==> src/rtl/riscv_pkg.sv <==
// Shared definitions for the fetch front end: opcodes, reset PC, counter states.
package riscv_pkg;

    localparam logic [6:0]  OP_BRANCH    = 7'b1100011;
    localparam logic [6:0]  OP_JAL       = 7'b1101111;
    localparam logic [6:0]  OP_JALR      = 7'b1100111;

    localparam logic [31:0] RESET_PC_DEF = 32'h0000_0000;

    // 2-bit saturating counter states; bit 1 is the taken/not-taken decision.
    typedef enum logic [1:0] {
        SNT = 2'b00,
        WNT = 2'b01,
        WT  = 2'b10,
        ST  = 2'b11
    } ctr_e;

endpackage

==> src/rtl/branch_predictor_sat_counter2.sv <==
// Combinational next state of a 2-bit saturating branch counter.
module sat_counter2
    import riscv_pkg::*;
(
    input  logic [1:0] ctr,
    input  logic       taken,
    output logic [1:0] ctr_next
);

    // Step toward taken or not-taken, sticking at either end.
    always_comb begin
        ctr_next = ctr;
        if (taken) begin
            if (ctr != ST) ctr_next = ctr + 2'd1;
        end else begin
            if (ctr != SNT) ctr_next = ctr - 2'd1;
        end
    end

endmodule

==> src/rtl/branch_predictor.sv <==
// Fetch PC register plus a direct-mapped BTB with 2-bit counters and jump bits.
module branch_predictor
    import riscv_pkg::*;
#(
    parameter logic [31:0] RESET_PC = RESET_PC_DEF,
    parameter int          IDX_W    = 6,
    parameter logic [1:0]  CTR_INIT = WNT
) (
    input  logic        clk,
    input  logic        rst_n,
    input  logic        stall,
    input  logic        flush,
    input  logic [31:0] correctpc,
    input  logic        update_en,
    input  logic [31:0] update_pc,
    input  logic        update_taken,
    input  logic        update_is_jump,
    output logic [31:0] fetch_pc,
    output logic [31:0] pred_nextpc,
    output logic        pred_taken
);

    localparam int DEPTH = 1 << IDX_W;
    localparam int TAG_W = 30 - IDX_W;

    logic             valid_q  [DEPTH];
    logic [1:0]       ctr_q    [DEPTH];
    logic             jump_q   [DEPTH];
    logic [TAG_W-1:0] tag_q    [DEPTH];
    logic [31:0]      target_q [DEPTH];

    logic [IDX_W-1:0] f_idx;
    logic [TAG_W-1:0] f_tag;
    logic             f_hit;

    logic [IDX_W-1:0] u_idx;
    logic [TAG_W-1:0] u_tag;
    logic             u_hit;
    logic             u_alloc;
    logic             tbl_we;
    logic [1:0]       ctr_sat;
    logic [1:0]       ctr_wr;

    assign f_idx = fetch_pc[IDX_W+1:2];
    assign f_tag = fetch_pc[31:IDX_W+2];
    assign u_idx = update_pc[IDX_W+1:2];
    assign u_tag = update_pc[31:IDX_W+2];

    // Zero-latency lookup on the current fetch PC; sees pre-update table contents.
    always_comb begin
        f_hit       = valid_q[f_idx] && (tag_q[f_idx] == f_tag);
        pred_taken  = f_hit && (ctr_q[f_idx][1] || jump_q[f_idx]);
        pred_nextpc = pred_taken ? target_q[f_idx] : fetch_pc + 32'd4;
    end

    sat_counter2 u_sat (
        .ctr      (ctr_q[u_idx]),
        .taken    (update_taken),
        .ctr_next (ctr_sat)
    );

    // Decide whether the resolved instruction trains an entry and with what counter.
    always_comb begin
        u_hit   = valid_q[u_idx] && (tag_q[u_idx] == u_tag);
        u_alloc = update_en && !u_hit && update_taken;
        tbl_we  = (update_en && u_hit) || u_alloc;
        if (update_is_jump) ctr_wr = ST;
        else if (u_hit)     ctr_wr = ctr_sat;
        else                ctr_wr = WT;
    end

    // Control state of the tables: cleared by reset, written on training.
    always_ff @(posedge clk or negedge rst_n) begin
        if (!rst_n) begin
            for (int i = 0; i < DEPTH; i++) begin
                valid_q[i] <= 1'b0;
                ctr_q[i]   <= CTR_INIT;
                jump_q[i]  <= 1'b0;
            end
        end else if (tbl_we) begin
            valid_q[u_idx] <= 1'b1;
            ctr_q[u_idx]   <= ctr_wr;
            jump_q[u_idx]  <= update_is_jump;
        end
    end

    // Tag and target storage; gated by valid so it needs no reset.
    always_ff @(posedge clk) begin
        if (u_alloc)
            tag_q[u_idx] <= u_tag;
        if (tbl_we && update_taken)
            target_q[u_idx] <= correctpc;
    end

    // Fetch PC: redirect beats stall, otherwise follow the prediction.
    always_ff @(posedge clk or negedge rst_n) begin
        if (!rst_n)      fetch_pc <= RESET_PC;
        else if (flush)  fetch_pc <= correctpc;
        else if (!stall) fetch_pc <= pred_nextpc;
    end

endmodule

==> config.mk <==
export PLATFORM = ihp-sg13g2
export DESIGN_NAME = branch_predictor
export DESIGN_NICKNAME = d
export VERILOG_FILES = /design/src/rtl/riscv_pkg.sv /design/src/rtl/branch_predictor_sat_counter2.sv /design/src/rtl/branch_predictor.sv
export SDC_FILE = /design/constraint.sdc
export NUM_CORES = 2
export LEC_CHECK = 0
export ABC_CLOCK_PERIOD_IN_PS = 3710
export BUFFER_PORTS_ARGS = -buffer_cell sg13g2_buf_4
export CAP_MARGIN = 20
export CELL_PAD_IN_SITES_DETAIL_PLACEMENT = 1
export CELL_PAD_IN_SITES_GLOBAL_PLACEMENT = 1
export CORE_MARGIN = 20
export CORE_UTILIZATION = 40
export CTS_CLUSTER_DIAMETER = 200
export DETAILED_ROUTE_END_ITERATION = 8
export HOLD_SLACK_MARGIN = 0.06
export PLACE_DENSITY = 0.63
export REMOVE_ABC_BUFFERS = 1
export SLEW_MARGIN = 5
export SYNTH_ARGS = -nofsm -noshare
export SYNTH_HDL_FRONTEND = slang
export SYNTH_HIERARCHICAL = 1
export SYNTH_SLANG_ARGS = --single-unit
==> constraint.sdc <==
create_clock -name clk -period 3.71 [get_ports clk]
set_clock_uncertainty 0.05 [all_clocks]
set_input_delay 0.742 -clock clk [delete_from_list [all_inputs] [get_ports clk]]
set_output_delay 0.742 -clock clk [all_outputs]
set_load 0.01 [all_outputs]
# Yosys cells after proc, flatten, opt, wreduce, memory -nomap -nowiden
# Memory sizes are Yosys's and may differ from the RTL's.
# Cells that the tools add are included.
word_totals:
  out_inout_bits: 65
  register_bits: 288
  in_bits: 71
  mem_bits_rw: 3584
  memories: 2
  word_cells: 253
mem_list:
  columns: ["memory", "words", "word_bits", "rd", "rd_ports_with_merged_regs", "wr", "line_no", "text"]
  rows:
  - ["target_q", 64, 32, 1, 0, 1, "branch_predictor.sv:30", "logic [31:0] target_q [DEPTH];"]
  - ["tag_q", 64, 24, 2, 0, 1, "branch_predictor.sv:29", "logic [TAG_W-1:0] tag_q [DEPTH];"]
classes:
  eq_ne: 4
  order_cmp: 3
  n_mux: 33
  n_bitwise: 3
  reduce_logical: 12
  n_addsub: 3
ops:
  columns: ["cell", "count"]
  rows:
  - ["bitwise mux 128 bit", 1]
  - ["two-way mux 32 bit", 3]
  - ["bitwise mux 64 bit", 1]
  - ["bitwise OR 64 bit", 1]
  - ["== test 24 bit", 2]
  - ["adder 32 x 3 -> 32 bit, second input constant", 1]
  - ["binary-select mux 2 bit (select 6 bit)", 2]
  - ["two-way mux 2 bit", 10]
  - ["binary-select mux 1 bit (select 6 bit)", 3]
  - ["greater-or-equal comparator 7 bit, second input constant", 2]
  - ["inverter 6 -> 7 bit", 2]
  - ["demux 2 bit (select 6 bit)", 1]
  - ["two-way mux 1 bit", 11]
  - ["logical AND 1 bit", 8]
  - ["less-than comparator 7 x 1 -> 1 bit, second input constant", 1]
  - ["demux 1 bit (select 6 bit)", 1]
  - ["adder 2 x 1 -> 2 bit, second input constant", 1]
  - ["logical OR 1 bit", 2]
  - ["inequality test 2 x 1 -> 1 bit, second input constant", 1]
  - ["inequality test 2 bit, second input constant", 1]
  - ["nonzero test 2 bit", 1]
  - ["subtractor 2 x 1 -> 2 bit, second input constant", 1]
  - ["logical NOT 1 bit", 1]

# Longest topological paths before layout
depth:
  word_depth: 12
  ltp_mapped: 23
  ltp_nobuf: 13

# Hierarchy
# The synthesis kept the hierarchy.
by_module_without_submodules:
  columns: ["module", "cells_per_inst", "seq_area_each_um2", "instances", "area_each_um2"]
  rows:
  - ["branch_predictor", 13697, 189684.6, 1, 356608.9]
  - ["sat_counter2", 6, 0.0, 1, 54.4]

# Worst setup path before layout
# Ideal clock, no wire load.
synth_path:
  path_type: "input to register"
  startpoint: "input port update_pc[3]"
  endpoint: "register jump_q[47] (netlist bit)"
  setup_ps: 122
  required_ps: 3538
  path_slack_ps: 680
  stages: 19
  n_path_buf: 7
  arrival_time_ps: 2858
  path_cell_list: "buf_16 buf_16 buf_16 buf_16 mux2_1 mux4_1 o21ai_1 o21ai_1 or4_1 or3_1 a22oi_1 nand4_1 nor4_2 a21o_2 buf_8 buf_16 and3_1 buf_2 mux2_1"
synth_between:
  elab_chain_len: 9
  elab_cells_between_ends: 18
  cone_classes: "order compare (2); eq/ne (1); mux (6); bitwise (1); reduce/logical (7); memory (1)"
synth_lines:
  columns: ["element", "line_no", "text"]
  rows:
  - ["start: declaration", "branch_predictor.sv:15", "input logic [31:0] update_pc,"]
  - ["parallel branches: the longest is 9 deep, another holds memory read (64 x 24 bit)", null, null]
  - ["end signal: indexed assignment", "branch_predictor.sv:83", "jump_q[u_idx] <= update_is_jump;"]
  - ["end: declaration", "branch_predictor.sv:28", "logic jump_q [DEPTH];"]
# Several ways; the timed one is not identified. The select of a mux whose other input is x is not followed.
# A chain may end at the register's enable or synchronous reset.

# Final worst setup path
layout_path:
  startpoint: "register fetch_pc[4]"
  endpoint: "output port pred_nextpc[9]"
layout_between:
  elab_chain_len: 7
  elab_cells_between_ends: 18
  cone_classes: "add/sub (1); eq/ne (1); mux (10); bitwise (1); reduce/logical (3); memory (2)"
layout_lines:
  columns: ["element", "line_no", "text"]
  rows:
  - ["start: declaration", "branch_predictor.sv:18", "output logic [31:0] fetch_pc,"]
  - ["start signal: assignment", "branch_predictor.sv:98", "else if (flush) fetch_pc <= correctpc;"]
  - ["start signal: assignment", "branch_predictor.sv:99", "else if (!stall) fetch_pc <= pred_nextpc;"]
  - ["parallel branches: the longest is 6 deep, another holds memory read (64 x 24 bit)", null, null]
  - ["two-way mux 32 bit *", "branch_predictor.sv:53", "pred_nextpc = pred_taken ? target_q[f_idx] : fetch_pc + 32'd4;"]
  - ["end: declaration", "branch_predictor.sv:19", "output logic [31:0] pred_nextpc,"]
# Every way passes the cells marked *. The select of a mux whose other input is x is not followed.

==> run_results.csv <==
group,metric,value,unit
outcome,status,"complete, but fails checks",
outcome,violations,"fanout limit, setup timing",
synthesis,syn_area_per_cell,26.03,um2
clock_network,cts_buffer_depth,5,
clock_network,htree_levels,7,
synthesis,ys_ff_latch,3872,
synthesis,synth_top_cell_area_share,53.18,%
sta,holdWs,0.2318,ns
routing,vias,134025,
place,post-dp-hpwl,831100,um
clock_network,cts_num_sinks,3872,
sta,period_needed,4.677,ns
place,place_inst,19023,
floorplanning,die_w,984.3,um
synthesis,synthCells,13703,
finish,nets,19885,
synthesis,synth_seq_area_share,53.18,%
power,p_per_area,267.0,nW/um2
clock_network,clk_latency,0.60,ns
routing,ant_nets,0,
synthesis,synthFlopType,"dfrbpq_1",
floorplanning,tap-cell-count,0,
setup_path,worst_setup_path_start_kind,"flip-flop",
flow_run,maxCapViolCount,0,
synthesis,ys_types,40,
routing,drt_iter0_drc,9674,
place,port_buffers,133,
setup_path,worstPathArrival,3.89,ns
synthesis,synth_area_leaders,"dfrbpq_1 53%, mux2_1 20%, mux4_1 13%",
sta,fin_crit_sh,126.1,%
grt,grt_pass1_vias,139699,
grt,metal2_usage,32.37,%
sta,hold_viol,0,
setup_path,crit_path_start,"fetch_pc[4]$_DFFE_PN0P_",
grt,antenna_found_initial,47,
setup_path,slowest_stage,"a221oi_1",
routing,wl,1067000,um
finish,drive_gt1_share,13.10,%
finish,final_cells,19849,
routing,drt_first_pass_iters,5,
power,leakagePower,29990,nW
floorplanning,coreArea,888200,um2
setup_path,cp_max_fo,8,
finish,n_fill_cell,52327,
setup_path,r2r_start,"fetch_pc[4]$_DFFE_PN0P_",
clock_network,cts_buffers,682,
synthesis,yosysTopAreaCell,"dfrbpq_1",
grt,groute.usage.overall,13.71,%
sta,drv_fanout,6,
power,vdd_drop_max,10.38,mV
synthesis,synth_area,356700,um2
synthesis,ys_top_cells_by_count,"3911 x mux2_1, 3872 x dfrbpq_1, 1179 x mux4_1",
sta,slew_headroom,68.12,%
setup_path,slowest_delay,0.40,ns
place,pre_cts_slack,-1.321,ns
sta,fmax,213.8,MHz
setup_path,cp_top_family,"buffers and inverters",
sta,setup_ws,-0.9675,ns
setup_path,critical_path_class,"reg -> out",
clock_network,cts_tree,"built",
place,gp_routability_congestion,0.5227,
synthesis,synth_most_common_cell,"mux2_1",
finish,syn_to_final_growth,23.13,%
worst_hold_path,hp-class,"reg -> reg",
setup_path,cp.required,2.92,ns
setup_path,cpMostUsedCell,"buf_8",
grt,grt.overflow.total,0,
floorplanning,rows,249,
grt,grt_max_degree,17,
routing,vias_per_cell,6.752,
sta,setup_tns,-38.14,ns
sta,rsz0062_at_grt,"yes",
floorplanning,start_util,40.16,%
setup_path,cp_cell_sequence,"buf_8 -> buf_2 -> inv_1 -> buf_8 -> buf_4 -> nand2_2 -> nor3_1 -> nor4_2 -> a221oi_1 -> buf_2 -> xor2_1 -> nand4_1 -> nor4_2 -> buf_2 -> nand4_1 -> buf_8 -> buf_16 -> buf_16 -> mux2_2 -> buf_8",
sta,setup_viol,271,
grt,grt_pass1_wl,1427000,um
worst_hold_path,hp-start,"target_q[12][19]$_DFFE_PP_",
routing,drc,0,
grt,grt_use_metal4,0.5474,%
setup_path,critPathCaptureType,"output pin",
routing,post_drt_wl_per_cell,53.78,um
clock_network,path_clk_slew,0.03,ns
sta,worstMarginPinSlew,0.7994,ns
clock_network,root_buffer,"buf_16",
setup_path,crit_buf_inv,11,
floorplanning,io_pins,136,
grt,grt_busiest_layer,"Metal2",
finish,fin_util,49.45,%
floorplanning,die-area,968800,um2
grt,grt_use_metal3,22.73,%
floorplanning,die_y,984.3,um
sta,drv_slew,0,
synthesis,ys_warn_count,4,
==> tightest hold or removal path, delay by kind of cell, from the launching register on <==
kind / cells / cell delay [ns]
AND/OR/NAND/NOR: 1 / 0.04
flip-flops: 1 / 0.17
AO/OA/AOI/OAI: 1 / 0.04
==> state kept, by name (all words and copies together) (netlist names) <==
| name | count |
|---|---|
| ctr_q | 128 |
| fetch_pc | 32 |
| jump_q | 64 |
| tag_q | 1536 |
| target_q | 2048 |
| valid_q | 64 |
==> per-layer routing <==
layer   vias up  wire [um]  part of all wire, %
Metal5        -       1881                 0.18
Metal4      108      43550                  4.1
Metal3     3745     484400                   45
Metal2    66249     537700                   50
Metal1    63923          -                    -
==> cells by family after synthesis <==
kind of cell	Yosys count	synth area share [%]
AOI/OAI and AO/OA	1387	4.021
other	1	0.002035
DFF	3872	53.18
muxes	5090	32.49
and+or+nand+nor	1548	3.741
buffers and inverters	1741	6.301
xor gates and xnor gates	64	0.2605
==> final cells by class <==
cell class | count | area, um2 | area share, %
Sequential cell | 3872 | 189700 | 43.19
Multi-Input combinational cell | 8089 | 144800 | 32.97
Timing Repair Buffer | 3528 | 46110 | 10.50
Clock buffer | 710 | 32210 | 7.333
Tie cell | 3584 | 26010 | 5.923
Inverter | 57 | 324.8 | 0.07395
Antenna cell | 8 | 43.55 | 0.009915
Clock inverter | 1 | 7.258 | 0.001653
==> through the flow <==
stage          power [mW]  cell area, um2
5_1_grt             119.8          439100
2_1_floorplan       83.47          360500
3_5_place_dp        75.16          403600
3_3_place_gp        75.00          403600
4_1_cts             117.0          437700
6_report            117.3          439200
==> power breakdown <==
group | switching (mW) | internal (mW) | total (mW)
logic | 5.61 | 6.76 | 12.4
registers | 1.62 | 61.2 | 62.8
clock network | 14.2 | 27.9 | 42.1
total | 21.4 | 95.8 | 117
==> final timing paths <==
path	endpoint	slack [ns]	depth (start not counted)
max	pred_nextpc[9]	-0.97	20
min	target_q[12][19]$_DFFE_PP_	0.23	2
max reg2reg	fetch_pc[10]$_DFFE_PN0P_	-0.01	24
min reg2reg	target_q[12][19]$_DFFE_PP_	0.23	2
max in group asynchronous	jump_q[48]$_DFFE_PN0P_	2.12	5
min in group asynchronous	valid_q[18]$_DFFE_PN0P_	0.57	2
==> placed cells by master (no fill, tap or decap), types with 36 or more instances in the layout <==
master | synthesis | final
buf_16 | 74 | 887
nor3_1 | 44 | 36
xnor2_1 | 42 | 42
buf_2 | 196 | 555
mux4_1 | 1179 | 1179
buf_1 | 864 | 1719
o21ai_1 | 652 | 652
a22oi_1 | 351 | 351
nor2_1 | 231 | 224
a221oi_1 | 172 | 172
buf_4 | 245 | 522
dfrbpq_1 | 3872 | 3869
tiehi | 1 | 3584
buf_8 | 305 | 541
and2_1 | 75 | 67
nand2_1 | 533 | 524
a21o_1 | 50 | 49
nand3_1 | 164 | 164
inv_1 | 54 | 53
mux2_1 | 3911 | 3890
a21oi_1 | 159 | 156
nand2b_1 | 227 | 226
nor2b_1 | 43 | 39
nand4_1 | 53 | 53
or2_1 | 37 | 37
==> timing repair <==
action,4_1_cts,5_1_grt
endpoints found under the hold margin,25,10
gates cloned,0,0
endpoints found under the setup margin,1857,1269
hold buffers,11,3
setup buffers,36,74
gates resized for setup,161,110
pin swaps,44,84
Note: power is estimated with default switching activity, not from simulation.
